<file path="src/rtl/piso_mc_pkg.sv">
// Shared types and default sizing for the multi-channel PISO serialiser.
package piso_mc_pkg;

  localparam int unsigned DefaultWidth    = 40;
  localparam int unsigned DefaultChannels = 2;

  typedef enum logic {
    StIdle,
    StShift
  } state_e;

endpackage

</file>
<file path="src/rtl/piso_mc_lane.sv">
// One serial lane: parallel load, per-edge shift and a registered serial bit.
module piso_mc_lane
  import piso_mc_pkg::*;
#(
  parameter int unsigned WIDTH     = DefaultWidth,
  parameter int unsigned MSB_FIRST = 1
) (
  input  logic             clk,
  input  logic             clear,
  input  logic             load,
  input  logic             shift,
  input  logic [WIDTH-1:0] data,
  output logic             serial
);

  logic [WIDTH-1:0] sreg_q;
  logic             bit_q;

  // Load presents the first bit at once; shift presents the next; otherwise the line idles low.
  always_ff @(posedge clk) begin
    if (clear) begin
      sreg_q <= '0;
      bit_q  <= 1'b0;
    end else if (load) begin
      if (MSB_FIRST != 0) begin
        bit_q  <= data[WIDTH-1];
        sreg_q <= {data[WIDTH-2:0], 1'b0};
      end else begin
        bit_q  <= data[0];
        sreg_q <= {1'b0, data[WIDTH-1:1]};
      end
    end else if (shift) begin
      if (MSB_FIRST != 0) begin
        bit_q  <= sreg_q[WIDTH-1];
        sreg_q <= {sreg_q[WIDTH-2:0], 1'b0};
      end else begin
        bit_q  <= sreg_q[0];
        sreg_q <= {1'b0, sreg_q[WIDTH-1:1]};
      end
    end else begin
      bit_q <= 1'b0;
    end
  end

  assign serial = bit_q;

endmodule

</file>
<file path="src/rtl/piso_mc.sv">
// Multi-channel parallel-in/serial-out with a double-buffered holding word.
// Optional feature: define PISO_MC_OVERRUN_EN to enable sticky Overrun detection.
module piso_mc
  import piso_mc_pkg::*;
#(
  parameter int unsigned WIDTH     = DefaultWidth,
  parameter int unsigned CHANNELS  = DefaultChannels,
  parameter int unsigned MSB_FIRST = 1
) (
  input  logic                      Sclk,
  input  logic                      Clear,
  input  logic                      p2s_en,
  input  logic                      Frame,
  input  logic [CHANNELS*WIDTH-1:0] Shift_done,
  output logic [CHANNELS-1:0]       SerialOut,
  output logic                      OutReady,
  output logic                      Busy,
  output logic                      Overrun
);

  localparam int unsigned CntW = (WIDTH > 1) ? $clog2(WIDTH) : 1;
  localparam logic [CntW-1:0] CntLast = CntW'(WIDTH - 1);
  localparam logic [CntW-1:0] CntOne  = CntW'(1);

  state_e                    state_q;
  logic [CntW-1:0]           cnt_q;
  logic                      out_ready_q;
  logic [CHANNELS*WIDTH-1:0] hold_q;
  logic                      hold_v_q;
  logic                      start;
  logic                      shift_en;

  assign start    = (state_q == StIdle) && Frame && hold_v_q;
  assign shift_en = (state_q == StShift);

  // Control FSM: cnt_q holds the number of bits still to follow the one on the line.
  always_ff @(posedge Sclk) begin
    if (Clear) begin
      state_q     <= StIdle;
      cnt_q       <= '0;
      out_ready_q <= 1'b0;
    end else begin
      unique case (state_q)
        StIdle: begin
          if (start) begin
            state_q     <= StShift;
            cnt_q       <= CntLast;
            out_ready_q <= 1'b1;
          end else begin
            out_ready_q <= 1'b0;
          end
        end
        StShift: begin
          cnt_q       <= cnt_q - CntOne;
          out_ready_q <= 1'b1;
          // Leave SHIFT on the edge that puts the last bit out, so a restart needs no gap.
          if (cnt_q == CntOne) begin
            state_q <= StIdle;
          end
        end
        default: begin
          state_q     <= StIdle;
          out_ready_q <= 1'b0;
        end
      endcase
    end
  end

  // Holding buffer: a new load wins over the clear-on-transfer of the same edge.
  always_ff @(posedge Sclk) begin
    if (Clear) begin
      hold_q   <= '0;
      hold_v_q <= 1'b0;
    end else if (p2s_en) begin
      hold_q   <= Shift_done;
      hold_v_q <= 1'b1;
    end else if (start) begin
      hold_v_q <= 1'b0;
    end
  end

`ifdef PISO_MC_OVERRUN_EN
  logic overrun_q;

  // Sticky flag: a valid holding word was replaced before it was ever transferred.
  always_ff @(posedge Sclk) begin
    if (Clear) begin
      overrun_q <= 1'b0;
    end else if (p2s_en && hold_v_q && !start) begin
      overrun_q <= 1'b1;
    end
  end

  assign Overrun = overrun_q;
`else
  assign Overrun = 1'b0;
`endif

  for (genvar k = 0; k < CHANNELS; k++) begin : g_lane
    piso_mc_lane #(
      .WIDTH    (WIDTH),
      .MSB_FIRST(MSB_FIRST)
    ) u_lane (
      .clk   (Sclk),
      .clear (Clear),
      .load  (start),
      .shift (shift_en),
      .data  (hold_q[k*WIDTH +: WIDTH]),
      .serial(SerialOut[k])
    );
  end

  assign OutReady = out_ready_q;
  assign Busy     = (state_q == StShift);

endmodule

</file>
<file path="config.mk">
export PLATFORM = asap7
export DESIGN_NAME = piso_mc
export DESIGN_NICKNAME = d
export VERILOG_FILES = /design/src/rtl/piso_mc_pkg.sv /design/src/rtl/piso_mc_lane.sv /design/src/rtl/piso_mc.sv
export SDC_FILE = /design/constraint.sdc
export NUM_CORES = 1
export LEC_CHECK = 0
export BUFFER_PORTS_ARGS = -buffer_cell BUFx2_ASAP7_75t_R
export CORE_MARGIN = 1
export CORE_UTILIZATION = 60
export CORNER = TC
export CTS_CLUSTER_SIZE = 30
export DETAILED_ROUTE_END_ITERATION = 10
export GPL_ROUTABILITY_DRIVEN = 0
export GPL_TIMING_DRIVEN = 0
export MAX_ROUTING_LAYER = M5
export PLACE_DENSITY = 0.84
export SLEW_MARGIN = 20
export SYNTH_ARGS = -nofsm -noshare
export SYNTH_HDL_FRONTEND = slang
export SYNTH_SLANG_ARGS = --single-unit
</file>
<file path="constraint.sdc">
# times in ps, capacitances in fF
create_clock -name Sclk -period 270 [get_ports Sclk]
set_input_delay 54 -clock Sclk [delete_from_list [all_inputs] [get_ports Sclk]]
set_output_delay 54 -clock Sclk [all_outputs]
set_load 1 [all_outputs]
</file>
Word-level counts from Yosys, hierarchy flattened --
Index checks and enable logic that the tools add are counted.
Cells by class: eq/ne operators 2, add/sub/neg operators 1, reduce and logical (&&, ||, !) cells 4, bitwise gates (word level) 1, mux-type cells 16
Operators with widths (number):
- two-way mux 40 bit | 4
- case mux 6 bit (2 select lines) | 1
- two-way mux 1 bit | 8
- == test 6 x 1 -> 1 bit, second input constant | 1
- two-way mux 6 bit | 1
- subtractor 6 x 1 -> 6 bit, second input constant | 1
- case mux 1 bit (2 select lines) | 2
- nonzero test 2 bit | 2
- logical AND 1 bit | 2
- != test 2 x 1 -> 1 bit, second input constant | 1
- NOT 1 bit | 1
Storage, ports and cells: input port bits 84, word-level logic and storage cells 33, flip-flop bits (word level) 169

Logic depth before layout (Yosys ltp) --
Gate-level depths: netlist (run 1).
word-level depth 5, depth in mapped cells 6, gate-level depth less buffers 3

Modules after synthesis --
Synthesis (run 1) repeated with hierarchy kept, for this count alone.
Unflattened totals: cell total of the unflattened synthesis 849, area total of the unflattened synthesis 112.412 um2
Modules (own cells, without submodules):
- piso_mc_lane | cells each 223, times used 2, area an instance 28.970 um2, sequential area each 11.664 um2
- piso_mc | cells each 403, times used 1, area an instance 54.471 um2, sequential area each 25.952 um2

Least setup slack after synthesis (run 1) --
Ideal clock, no wire load.
kind register to register, from register state_q, in the netlist Busy, to register g_lane[0].u_lane.sreg_q[25], period minus slack after synthesis 205.6 ps, setup time 20.5 ps, stages on the path, launching flop included 7, data required time 249.5 ps, path buffers 3, arrival time 185.2 ps, setup slack 64.4 ps, cell sequence DFFHQNx1 > BUFx12f > INVx6 > BUFx12f > BUFx6f > NAND2x1 > AND4x2
On the way: cells in the longest elaborated chain, start to end 4
RTL lines:
- from (decl) | RTL line piso_mc.sv:25 | state_e state_q;
- from (signal assigned) | RTL line piso_mc.sv:39 | state_q <= StIdle;
- from (signal assigned) | RTL line piso_mc.sv:46 | state_q <= StShift;
- from (signal assigned) | RTL line piso_mc.sv:58 | state_q <= StIdle;
- NOT 1 bit
- logical AND 1 bit (2 in series) | RTL line piso_mc.sv:33 | assign start = (state_q == StIdle) && Frame && hold_v_q;
- two-way mux 40 bit or nonzero test 2 bit (tied branches)
- to (signal assigned) | RTL line piso_mc_lane.sv:27 | sreg_q <= {data[WIDTH-2:0], 1'b0};
- to (signal assigned) | RTL line piso_mc_lane.sv:30 | sreg_q <= {1'b0, data[WIDTH-1:1]};
- to (signal assigned) | RTL line piso_mc_lane.sv:35 | sreg_q <= {sreg_q[WIDTH-2:0], 1'b0};
- to (decl) | RTL line piso_mc_lane.sv:16 | logic [WIDTH-1:0] sreg_q;
Several ways; a longest one is shown, not always the timed one. A chain may end at the register's enable or synchronous reset.

Worst setup path in the final report (run 1) --
from register state_q, in the netlist Busy, to output Busy
RTL lines:
- to (decl) | RTL line piso_mc.sv:17 | output logic Busy,
No word-level cell between the ends.

==> results.md, run 1 <==
- Largest family of logic cells by synthesized area: simple AND/OR/NAND/NOR gates
- Cell count after synthesis: 937
- Die X: 16.2 um
- Count of warnings emitted by yosys: 1
- Final hold vios: 0
- Area Growth Syn to Fin: 17.4%
- DR iter-0 viols: 183
- CTS sink cnt: 169
- Fin nets: 1207
- Final WL: 2360 um
- Vias/cell: approximately 7.2
- DR vias: approximately 8900
- Core area: 198 sq um
- Outcome: finished clean
- Antenna diode count: 0
- Crit Path Max Fanout: 14
- Adder-Cell Fraction of Synth Area: 0
- Slew Limit Fails: 0
- Xor and xnor area share after synthesis: 0.00412
- Simple-Gate Fraction of Synth Area: 0.318
- Ratio of cells with drive above 1 in the final layout: 0.356
- Setup crit start kind: flip-flop
- DP Wirelength: 1610 um
- CTS tree: built
- Global-route wire length before repair: 3830 um
- Residual DRC: 0
- Initial Util: 0.607
- Worst min path class: in2reg
- RSZ-0062 raised after global routing: false
- Slew HR: 0.810
- Library cells used by synthesis: 29
- CTS clk-pin slew, worst paths: 16 ps
- Syn nets: 1021
- Tot GR Track Use: 0.143
- Slew of the pin with the lowest slew margin: 60.8 ps
- Fillers: 995
- Die area: 261 sq um
- Compound-Gate Fraction of Synth Area: 0.155
- TNS Setup: 0 ps
- Number of global-route vias before repair: approximately 8400
- FMAX: 3880 MHz
- Signal arrival time at the worst endpoint: ~200 ps
- Seq/Total Area, Yosys: 0.410
- Port bufs: 86
- Commonest cells after routing, fill and taps aside: 236 x NAND2x1, 232 x BUFx2, 169 x DFFHQNx1
- Average routed wire per standard cell: 1.90 um
- Final instance area: between 100 and 150 sq um
- Buf/Inv on CP: 3
- Total CTS buffers: 17
- Congestion Overflow GR: 0
- Syn Area/Cell: 0.128 sq um
- Max Root-Sink Buffers: 2
- Cell family with most CP delay: buffers and inverters
- Placed Area: roughly 130 sq um
- H-tree Lvls: 4
- First-pass iteration count of the detailed router: 4
- Rows: 52
- Clock latency on the worst-skew pair: 85 ps
- Post-synthesis cell area: around 120 sq um
- Worst VDD drop: 5.02 mV
- Critical Path RT: 216 ps
- #FFs+latches synth: roughly 170
- Num ports: 89
- PD cells: roughly 14000 nW/um^2
- Endpoint class of the critical path: output pin
- Leakage power: around 120 nW
- Most common cell after layout, fill and taps aside: NAND2x1
- MaxCap Viol Count: 0
- Tcrit/Tclk final: 0.953
- Die H: 16.2 um
- Crit-path slowest cell: DFFHQNx1
- Root buf cell: BUFx4
- Clk_skew: around 6.2 ps
- Fin crit period: 257 ps
- Final setup vio count: 0
- Post-route ant nets: 0
- Largest net degree at the start of global routing: 17
- CP cell instances: BUFx12, CKINVDCx16, BUFx3
- CP Class: reg2out
- Max incr delay on CP: 53 ps
## metal layers
layer	routed length, um	vias up	share of wire	GRT usage
M1	-	3596	-	-
M2	913	4754	0.39	0.249
M3	1220	439	0.52	0.231
M4	170	82	0.072	0.0253
M5	60	0	0.025	0.0271
M6	0	0	0	-
M7	0	-	0	-
## registers in the layout, indices dropped and copies added (netlist names)
signal and count:
g_lane.u_lane.serial 2, hold_q 80, cnt_q 6, g_lane.u_lane.sreg_q 78
hold_v_q 1, Busy 1, OutReady 1
## path summary, 6_finish.rpt
path                                    start  cells past startpoint  slack [ps]                          end
setup / recovery                         Busy                      3          13                         Busy
hold / removal                          Clear                      3           7                     cnt_q[4]
setup reg to reg                         Busy                      7          25  g_lane[0].u_lane.sreg_q[32]
hold reg to reg   g_lane[1].u_lane.sreg_q[35]                      2          59  g_lane[1].u_lane.sreg_q[36]
## report_power, final
part           switching [W]  total, W  internal [W]
sequential         0.0000508  0.000874      0.000823
combinational       0.000176  0.000380      0.000204
clock               0.000285  0.000689      0.000404
total               0.000511   0.00194       0.00143
## synth_stat cells, drive strengths merged
master,number,share of area
XOR2,2,0.0028
AO31,2,0.0039
AO21,77,0.056
BUF,100,0.082
AOI21,4,0.0039
AND2,2,0.0015
NAND3,1,0.0013
OR2,2,0.0015
OR4,78,0.066
AOI211,7,0.010
NAND2,236,0.17
INV,84,0.032
AND3,3,0.0022
XNOR2,1,0.0013
DFFHQN,169,0.41
TIELO,1,0.00036
AND4,79,0.068
OR3,1,0.00073
NOR2,3,0.0022
AND5,2,0.0019
OA211,83,0.081
## per-stage QoR
step	total power [W]	worst slack (ps)	hold slack, ps	utilization	cells
floorplan	0.00120	64.4	56.9	-	937
global placement	0.00125	20.0	60.9	0.655	1127
detailed placement	0.00125	18.6	61.3	0.655	1127
CTS	0.00194	6.63	0.0736	0.708	1225
global route	0.00199	1.88	1.87	0.713	1240
finish	0.00194	12.6	6.57	0.713	1240
## repair_timing
item | 4_1_cts | 5_1_grt
endpoints found under the setup margin | 1 | 1
pin swaps | 0 | 0
hold endpoints to repair | 66 | 14
gates cloned | 1 | 0
setup buffers | 1 | 1
hold buffers | 66 | 14
gates resized for setup | 9 | 1
## final cells by class
class / count / area, sq um / share of cell area
repair buffers: 168 / 12.3 / 0.0871
inverters: 84 / 4.14 / 0.0293
flip-flops and latches: 169 / 49.3 / 0.349
repair inverters: 1 / 0.117 / 0.000826
well taps: 104 / 3.03 / 0.0215
tie cells: 1 / 0.0437 / 0.000310
clock buffers: 26 / 5.19 / 0.0368
clock inverters: 6 / 0.525 / 0.00372
multi-input cells: 583 / 57.2 / 0.406
plain buffers: 98 / 9.27 / 0.0657
## worst reg2reg max path, stage delays in order, from the launching register on
cell and delay [ps]:
DFFHQNx1 53, BUFx12 32, BUFx3 28, BUFx12f 25
BUFx12f 27, NAND2x1 15, AO21x1 17, AND4x2 34
## logic make-up (layout without fill, tap and decap cells)
family | Yosys count | after routing
AOI/OAI and AO/OA | 173 | 173
xor gates and xnor gates | 3 | 3
buffers and inverters | 184 | 383
DFF | 169 | 169
other | 1 | 1
and+or+nand+nor | 407 | 407
No activity file was read; power rests on OpenSTA's default activity.
==> run 2: changes to the inputs <==
Settings changed: CORE_UTILIZATION 60 to 59, PLACE_DENSITY 0.84 to 0.83, SYNTH_HIERARCHICAL from default to 1, SYNTH_MINIMUM_KEEP_SIZE from default to 0.
==> results.md, run 2 <==
- Outcome: finished clean (unchanged)
- Port bufs: 87 (was 86)
- Top-count cell post-synth: NAND2x1 (unchanged)
- Commonest cells after routing, fill and taps aside: 238 x NAND2x1, 212 x BUFx2, 169 x DFFHQNx1 (was 236 x NAND2x1, 232 x BUFx2, 169 x DFFHQNx1)
- Buf/Inv on CP: 5 (was 3)
- Leakage power: 122 nW (was 119 nW)
- Combinational power share: 0.154 (was 0.196)
- Fin nets: 1134 (was 1207)
- Max Root-Sink Buffers: 2 (unchanged)
- Core area: 186 sq um (was 198 sq um)
- Largest net degree at the start of global routing: 17 (unchanged)
- Num ports: 89 (unchanged)
- Number of global-route vias before repair: 7525 (was 8422)
- Syn Area/Cell: 0.132 sq um (was 0.128 sq um)
- Critical Path Stages: 8 (was 3)
- Average routed wire per standard cell: 1.79 um (was 1.90 um)
- DR iter-0 viols: 278 (was 183)
- Initial Util: 0.605 (was 0.607)
- Ratio of cells with drive above 1 in the final layout: 0.434 (was 0.356)
- Congestion Overflow GR: 0 (unchanged)
- Cell family with most CP delay: buffers and inverters (unchanged)
- CTS tree: built (unchanged)
- Slew HR: 0.798 (was 0.810)
- Slew of the pin with the lowest slew margin: 64.6 ps (was 60.8 ps)
- Final WL: 2080 um (was 2360 um)
- Post-synthesis cell area: 112 sq um (was 120 sq um)
- H-tree Lvls: 4 (unchanged)
- Endpoint class of the critical path: flip-flop (was output pin)
- Hold Path Cell Cnt: 3 (unchanged)
- Clock share of power: 0.385 (was 0.355)
- CP Class: reg2reg (was reg2out)
- Die H: 15.8 um (was 16.2 um)
- MaxCap Viol Count: 0 (unchanged)
- DR vias: 7849 (was 8871)
- Post-route ant nets: 0 (unchanged)
- P_int: 0.00138 W (was 0.00143 W)
- Total CTS buffers: 17 (unchanged)
- CP cell instances: BUFx6f, INVx8, OR3x1, BUFx3, INVx2, BUFx2, AND2x2, AO32x1 (was BUFx12, CKINVDCx16, BUFx3)
- CTS clk-pin slew, worst paths: 19 ps (was 16 ps)
- Die area: 250 sq um (was 261 sq um)
- RSZ-0062 raised after global routing: true (was false)
- Final hold vios: 0 (unchanged)
- Leading registers by flop count: hold_q (80), g_lane.u_lane/sreg_q (78), cnt_q (6) (was hold_q (80), g_lane.u_lane.sreg_q (78), cnt_q (6))
- Worst min path class: in2reg (unchanged)
- Synth Flop Type: DFFHQNx1 (unchanged)
- Synth cell count leaders: 238 x NAND2x1, 169 x DFFHQNx1, 92 x INVx1 (was 236 x NAND2x1, 169 x DFFHQNx1, 83 x OA211x2)
- First-pass iteration count of the detailed router: 4 (unchanged)
- Vias/cell: 6.75 (was 7.15)
- Antenna diode count: 0 (unchanged)
- Rows: 50 (was 52)
- DP Wirelength: 1390 um (was 1610 um)
- Reg2reg path depth: 8 (was 7)
- Final cell count without fillers: 1163 (was 1240)
- Slew Limit Fails: 0 (unchanged)
- FMAX: 3790 MHz (was 3880 MHz)
- Tot GR Track Use: 0.135 (was 0.143)
- Crit Path Max Fanout: 10 (was 14)
- Syn nets: 933 (was 1021)
- Seq/Total Area, Yosys: 0.438 (was 0.410)
- Root buf cell: BUFx4 (unchanged)
- Die X: 15.8 um (was 16.2 um)
- Sw Pwr: 0.000487 W (was 0.000511 W)
- Largest register FFs: 80 (unchanged)
- M4 Track Usage GR: 0.0296 (was 0.0253)
- Reg with most FFs: hold_q (unchanged)
- PD cells: 13700 nW/um^2 (was 13800 nW/um^2)
- Clock latency on the worst-skew pair: 85 ps (about the same)
- Synth area leader: DFFHQNx1 (unchanged)
- Library cells used by synthesis: 35 (was 29)
- Post-placement cell count: 1036 (was 1127)
- CTS sink cnt: 169 (unchanged)
- Fin crit period: 264 ps (was 257 ps)
- Most common cell after layout, fill and taps aside: NAND2x1 (unchanged)
- Seq pwr share: 0.460 (was 0.450)
- Clk_skew: 6.67 ps (was 6.17 ps)
- Synth area leaders: DFFHQNx1 44%, NAND2x1 19%, OA211x2 8.5% (was DFFHQNx1 41%, NAND2x1 17%, OA211x2 8.1%)
- Max incr delay on CP: 55 ps (was 53 ps)
- GR Util M2: 0.250 (was 0.249)
- Sw Ratio: 0.261 (was 0.263)
- Tot Pwr: 0.00187 W (was 0.00194 W)
- Critical Path RT: 341 ps (was 216 ps)
- Setup crit start kind: flip-flop (unchanged)
- Worst VDD drop: 5.37 mV (was 5.02 mV)
- Tcrit/Tclk final: 0.978 (was 0.953)
- Global-route wire length before repair: 3400 um (was 3830 um)
- Synth top area share: 0.438 (was 0.410)
- Area Growth Syn to Fin: 20.9% (was 17.4%)
- Most crowded layer after global routing: M2 (unchanged)
- #FFs+latches synth: 169 (unchanged)
- Crit-path slowest cell: DFFHQNx1 (unchanged)
- Cell count after synthesis: 849 (was 937)
- Grt M3 use: 0.200 (was 0.231)
- Final setup vio count: 0 (unchanged)
- Count of warnings emitted by yosys: 34 (was 1)
- Residual DRC: 0 (unchanged)
- Fraction of registers with async set/reset: 0 (unchanged)
- Signal arrival time at the worst endpoint: 335 ps (was 203 ps)
run 2: changes by cell type in the layout (fill, tap and decap cells not counted), sizes merged, moves of 6 or more:
cell,before,now
BUF,292,272
INV,90,109
AND2,2,77
AO32,0,77
AOI211,7,1
AND4,79,2
AO21,77,2
OR4,78,2
run 2: area by class of cell:
cell class,instances,area [sq um]
tie,1,0.0437
timing repair buffer,181,13.4
tap,100,2.92
clock inverter,11,1.74
timing repair inverter,1,0.0583
buffer,70,8.56
sequential,169,49.3
inverter,100,4.72
multi-input combinational,509,50.4
clock buffer,21,4.88
fill,870,49.9
run 2: cell families (layout without fill, tap and decap cells):
kind of cell	Yosys count	count (layout)	share of synthesized area
xor gates and xnor gates	1	1	0.00143
buffers and inverters	170	384	0.113
DFF	169	169	0.438
and+or+nand+nor	334	334	0.263
AOI/OAI and AO/OA	174	174	0.184
other	1	1	0.000389
run 2: final timing paths:
kind,from,endpoint,slack [ps]
max,Busy,g_lane[1].u_lane/sreg_q[13],6
min,Shift_done[44],hold_q[44],15
max reg2reg,Busy,g_lane[1].u_lane/sreg_q[13],6
min reg2reg,hold_q[76],g_lane[1].u_lane/sreg_q[37],64
run 2: power groups by stage:
stage	clock, W	sequential, W	combinational, W
floorplan	0	0.000880	0.000212
global placement	0	0.000883	0.000255
detailed placement	0	0.000884	0.000257
CTS	0.000724	0.000860	0.000279
global route	0.000747	0.000862	0.000303
finish	0.000720	0.000859	0.000289
run 2: what timing repair did:
item / in CTS / in global routing
gates resized for setup: 5 / 6
setup buffers: 4 / 5
endpoints found under the hold margin: 71 / 11
pin swaps: 1 / 1
hold buffers: 71 / 11
setup endpoints to repair: 77 / 37
gates cloned: 1 / 3
run 2: metrics by stage:
step	TNS [ps]	setup WS [ps]	hold slack (ps)	utilization	instance area, sq um
global placement	-932	-17.9	66.1	0.655	122
detailed placement	-914	-17.7	67.4	0.655	122
floorplan	0	9.29	48.7	-	112
CTS	0	4.45	0.000965	0.721	134
finish	0	5.97	15.1	0.731	136
global route	-1.73	-0.744	8.75	0.731	136
run 2: worst reg2reg max path, stage by stage, from the launching register on:
cell and delay (ps):
DFFHQNx1 55, BUFx6f 22, INVx8 8, OR3x1 39, BUFx3 25, INVx2 16
BUFx2 36, AND2x2 25, AO32x1 25
run 2: layer usage:
layer	up-vias	wire length, um
M2	4119	856
M4	63	177
M7	-	0
M6	0	0
M3	440	977
M5	0	64
M1	3227	-
==> run 3: changes to the inputs <==
Settings changed: CELL_PAD_IN_SITES_DETAIL_PLACEMENT from default to 1, CELL_PAD_IN_SITES_GLOBAL_PLACEMENT from default to 1, CORE_UTILIZATION 59 to 47.
==> results.md, run 3 (synthesis results as in run 2) <==
- Vias/cell: 6.67 (was 6.75)
- RSZ-0062 raised after global routing: true (unchanged)
- DR iter-0 viols: 226 (was 278)
- Slew HR: 0.793 (was 0.798)
- H-tree Lvls: 4 (unchanged)
- Largest net degree at the start of global routing: 17 (unchanged)
- DR vias: 7769 (was 7849)
- Tot GR Track Use: 0.120 (was 0.135)
- Reg area: 49.3 sq um (unchanged)
- Crit Path Max Fanout: 10 (unchanged)
- Outcome: finished clean (unchanged)
- Multi-input logic area: 50.4 sq um (about the same)
- DP Wirelength: 1520 um (was 1390 um)
- Congestion Overflow GR: 0 (unchanged)
- CTS sink cnt: 169 (unchanged)
- MaxCap Viol Count: 0 (unchanged)
- Buf/Inv on CP: 6 (was 5)
- Setup crit start kind: flip-flop (unchanged)
- CP cell instances: BUFx6f, INVx8, OR3x2, INVx4, OR2x2, INVx2, BUFx6f, BUFx6f, AO32x1 (was BUFx6f, INVx8, OR3x1, BUFx3, INVx2, BUFx2, AND2x2, AO32x1)
- Fin nets: 1124 (was 1134)
- Core area: 233 sq um (was 186 sq um)
- Worst VDD drop: 4.71 mV (was 5.37 mV)
- Tcrit/Tclk final: 0.984 (was 0.978)
- Final setup vio count: 0 (unchanged)
- Antenna diode count: 0 (unchanged)
- Initial Util: 0.483 (was 0.605)
- Leakage power: 120 nW (was 122 nW)
- Port bufs: 87 (unchanged)
- Area Growth Syn to Fin: 19.5% (was 20.9%)
- Clk_skew: 6.95 ps (was 6.67 ps)
- Finished Core Util: 0.577 (was 0.731)
- First-pass iteration count of the detailed router: 4 (unchanged)
- Crit-path slowest cell: DFFHQNx1 (unchanged)
- Final cell count without fillers: 1165 (was 1163)
- PD cells: 13500 nW/um^2 (was 13700 nW/um^2)
- Most common cell on crit path: BUFx6f
- Global-route wire length before repair: 3690 um (was 3400 um)
- CTS tree: built (unchanged)
- Max incr delay on CP: 54 ps (was 55 ps)
- Total CTS buffers: 17 (unchanged)
- Commonest cells after routing, fill and taps aside: 238 x NAND2x1, 208 x BUFx2, 169 x DFFHQNx1 (was 238 x NAND2x1, 212 x BUFx2, 169 x DFFHQNx1)
- Largest register FFs: 80 (unchanged)
- Clock latency on the worst-skew pair: 86 ps (was 85 ps)
- Reg with most FFs: hold_q (unchanged)
- Ratio of cells with drive above 1 in the final layout: 0.429 (was 0.434)
- CP Class: reg2reg (unchanged)
- Root buf cell: BUFx4 (unchanged)
- CTS clk-pin slew, worst paths: 17 ps (was 19 ps)
- Fin crit period: 266 ps (was 264 ps)
- Worst min path class: in2reg (unchanged)
- Most common cell after layout, fill and taps aside: NAND2x1 (unchanged)
- Die X: 17.5 um (was 15.8 um)
- Residual DRC: 0 (unchanged)
- Cell family with most CP delay: buffers and inverters (unchanged)
- Number of global-route vias before repair: 7772 (was 7525)
- Max Root-Sink Buffers: 2 (unchanged)
- Critical Path RT: 346 ps (was 341 ps)
- Rows: 56 (was 50)
- Num ports: 89 (unchanged)
- Fin Hold WS: 4.21 ps (was 15.1 ps)
- Post-placement cell count: 1048 (was 1036)
- Signal arrival time at the worst endpoint: 342 ps (was 335 ps)
- Leading registers by flop count: hold_q (80), g_lane.u_lane/sreg_q (78), cnt_q (6) (unchanged)
- Slew Limit Fails: 0 (unchanged)
- Final WL: 2290 um (was 2080 um)
- Slew of the pin with the lowest slew margin: 66.3 ps (was 64.6 ps)
- Die area: 305 sq um (was 250 sq um)
- Final hold vios: 0 (unchanged)
- Post-route ant nets: 0 (unchanged)
- FMAX: 3760 MHz (was 3790 MHz)
- Endpoint class of the critical path: flip-flop (unchanged)
- Fillers: 1674 (was 870)
- Die H: 17.5 um (was 15.8 um)
- Average routed wire per standard cell: 1.97 um (was 1.79 um)
run 3: what timing repair did:
item                                    in CTS  in global routing
pin swaps                                    1                  1
endpoints found under the hold margin       72                  7
endpoints found under the setup margin      81                 39
cloned                                       1                  1
setup buffers                                5                  0
resized for setup                            6                  3
hold buffers                                72                  7
run 3: path summary, 6_finish.rpt:
path                  start                     endpoint  slack, ps  cells after the start
min reg2reg      hold_q[76]  g_lane[1].u_lane/sreg_q[37]         63                      2
min          Shift_done[77]                   hold_q[77]          4                      2
max reg2reg            Busy  g_lane[0].u_lane/sreg_q[14]          4                      9
max                    Busy  g_lane[0].u_lane/sreg_q[14]          4                      9
run 3: worst register-to-register path, stage by stage (launching register included):
cell,delay (ps)
DFFHQNx1,54
BUFx6f,23
INVx8,8
OR3x2,44
INVx4,18
OR2x2,26
INVx2,9
BUFx6f,21
BUFx6f,23
AO32x1,31
run 3: per-stage QoR:
step                total power (W)  cell area, sq um  setup TNS [ps]  worst slack, ps
floorplan                   0.00109               112               0             9.29
finish                      0.00181               134               0             4.33
detailed placement          0.00114               122           -1525            -26.5
global placement            0.00114               122           -1402            -24.8
CTS                         0.00182               134               0             4.99
global route                0.00186               134           -4.79            -1.42
run 3: metal layers:
metal / wire length [um] / share of wire / global-route usage / up-vias
M5: 65 / 0.028 / 0.0226 / 0
M3: 1110 / 0.49 / 0.184 / 307
M6: 0 / 0 / - / 0
M2: 987 / 0.43 / 0.221 / 4186
M4: 124 / 0.054 / 0.0232 / 69
M1: - / - / - / 3207
M7: 0 / 0 / - / -
run 3: final cells by class:
| cell class | instances | area share |
|---|---|---|
| Multi-Input combinational cell | 509 | 0.375 |
| Sequential cell | 169 | 0.367 |
| Timing Repair Buffer | 172 | 0.0943 |
| Buffer | 69 | 0.0613 |
| Inverter | 100 | 0.0353 |
| Clock buffer | 23 | 0.0340 |
| Tap cell | 112 | 0.0243 |
| Clock inverter | 9 | 0.00825 |
| Timing Repair inverter | 1 | 0.000434 |
| Tie cell | 1 | 0.000326 |
run 3: report_power, final:
group | switching, W | internal [W]
logic | 0.000132 | 0.000153
registers | 0.0000451 | 0.000815
clock network | 0.000302 | 0.000366
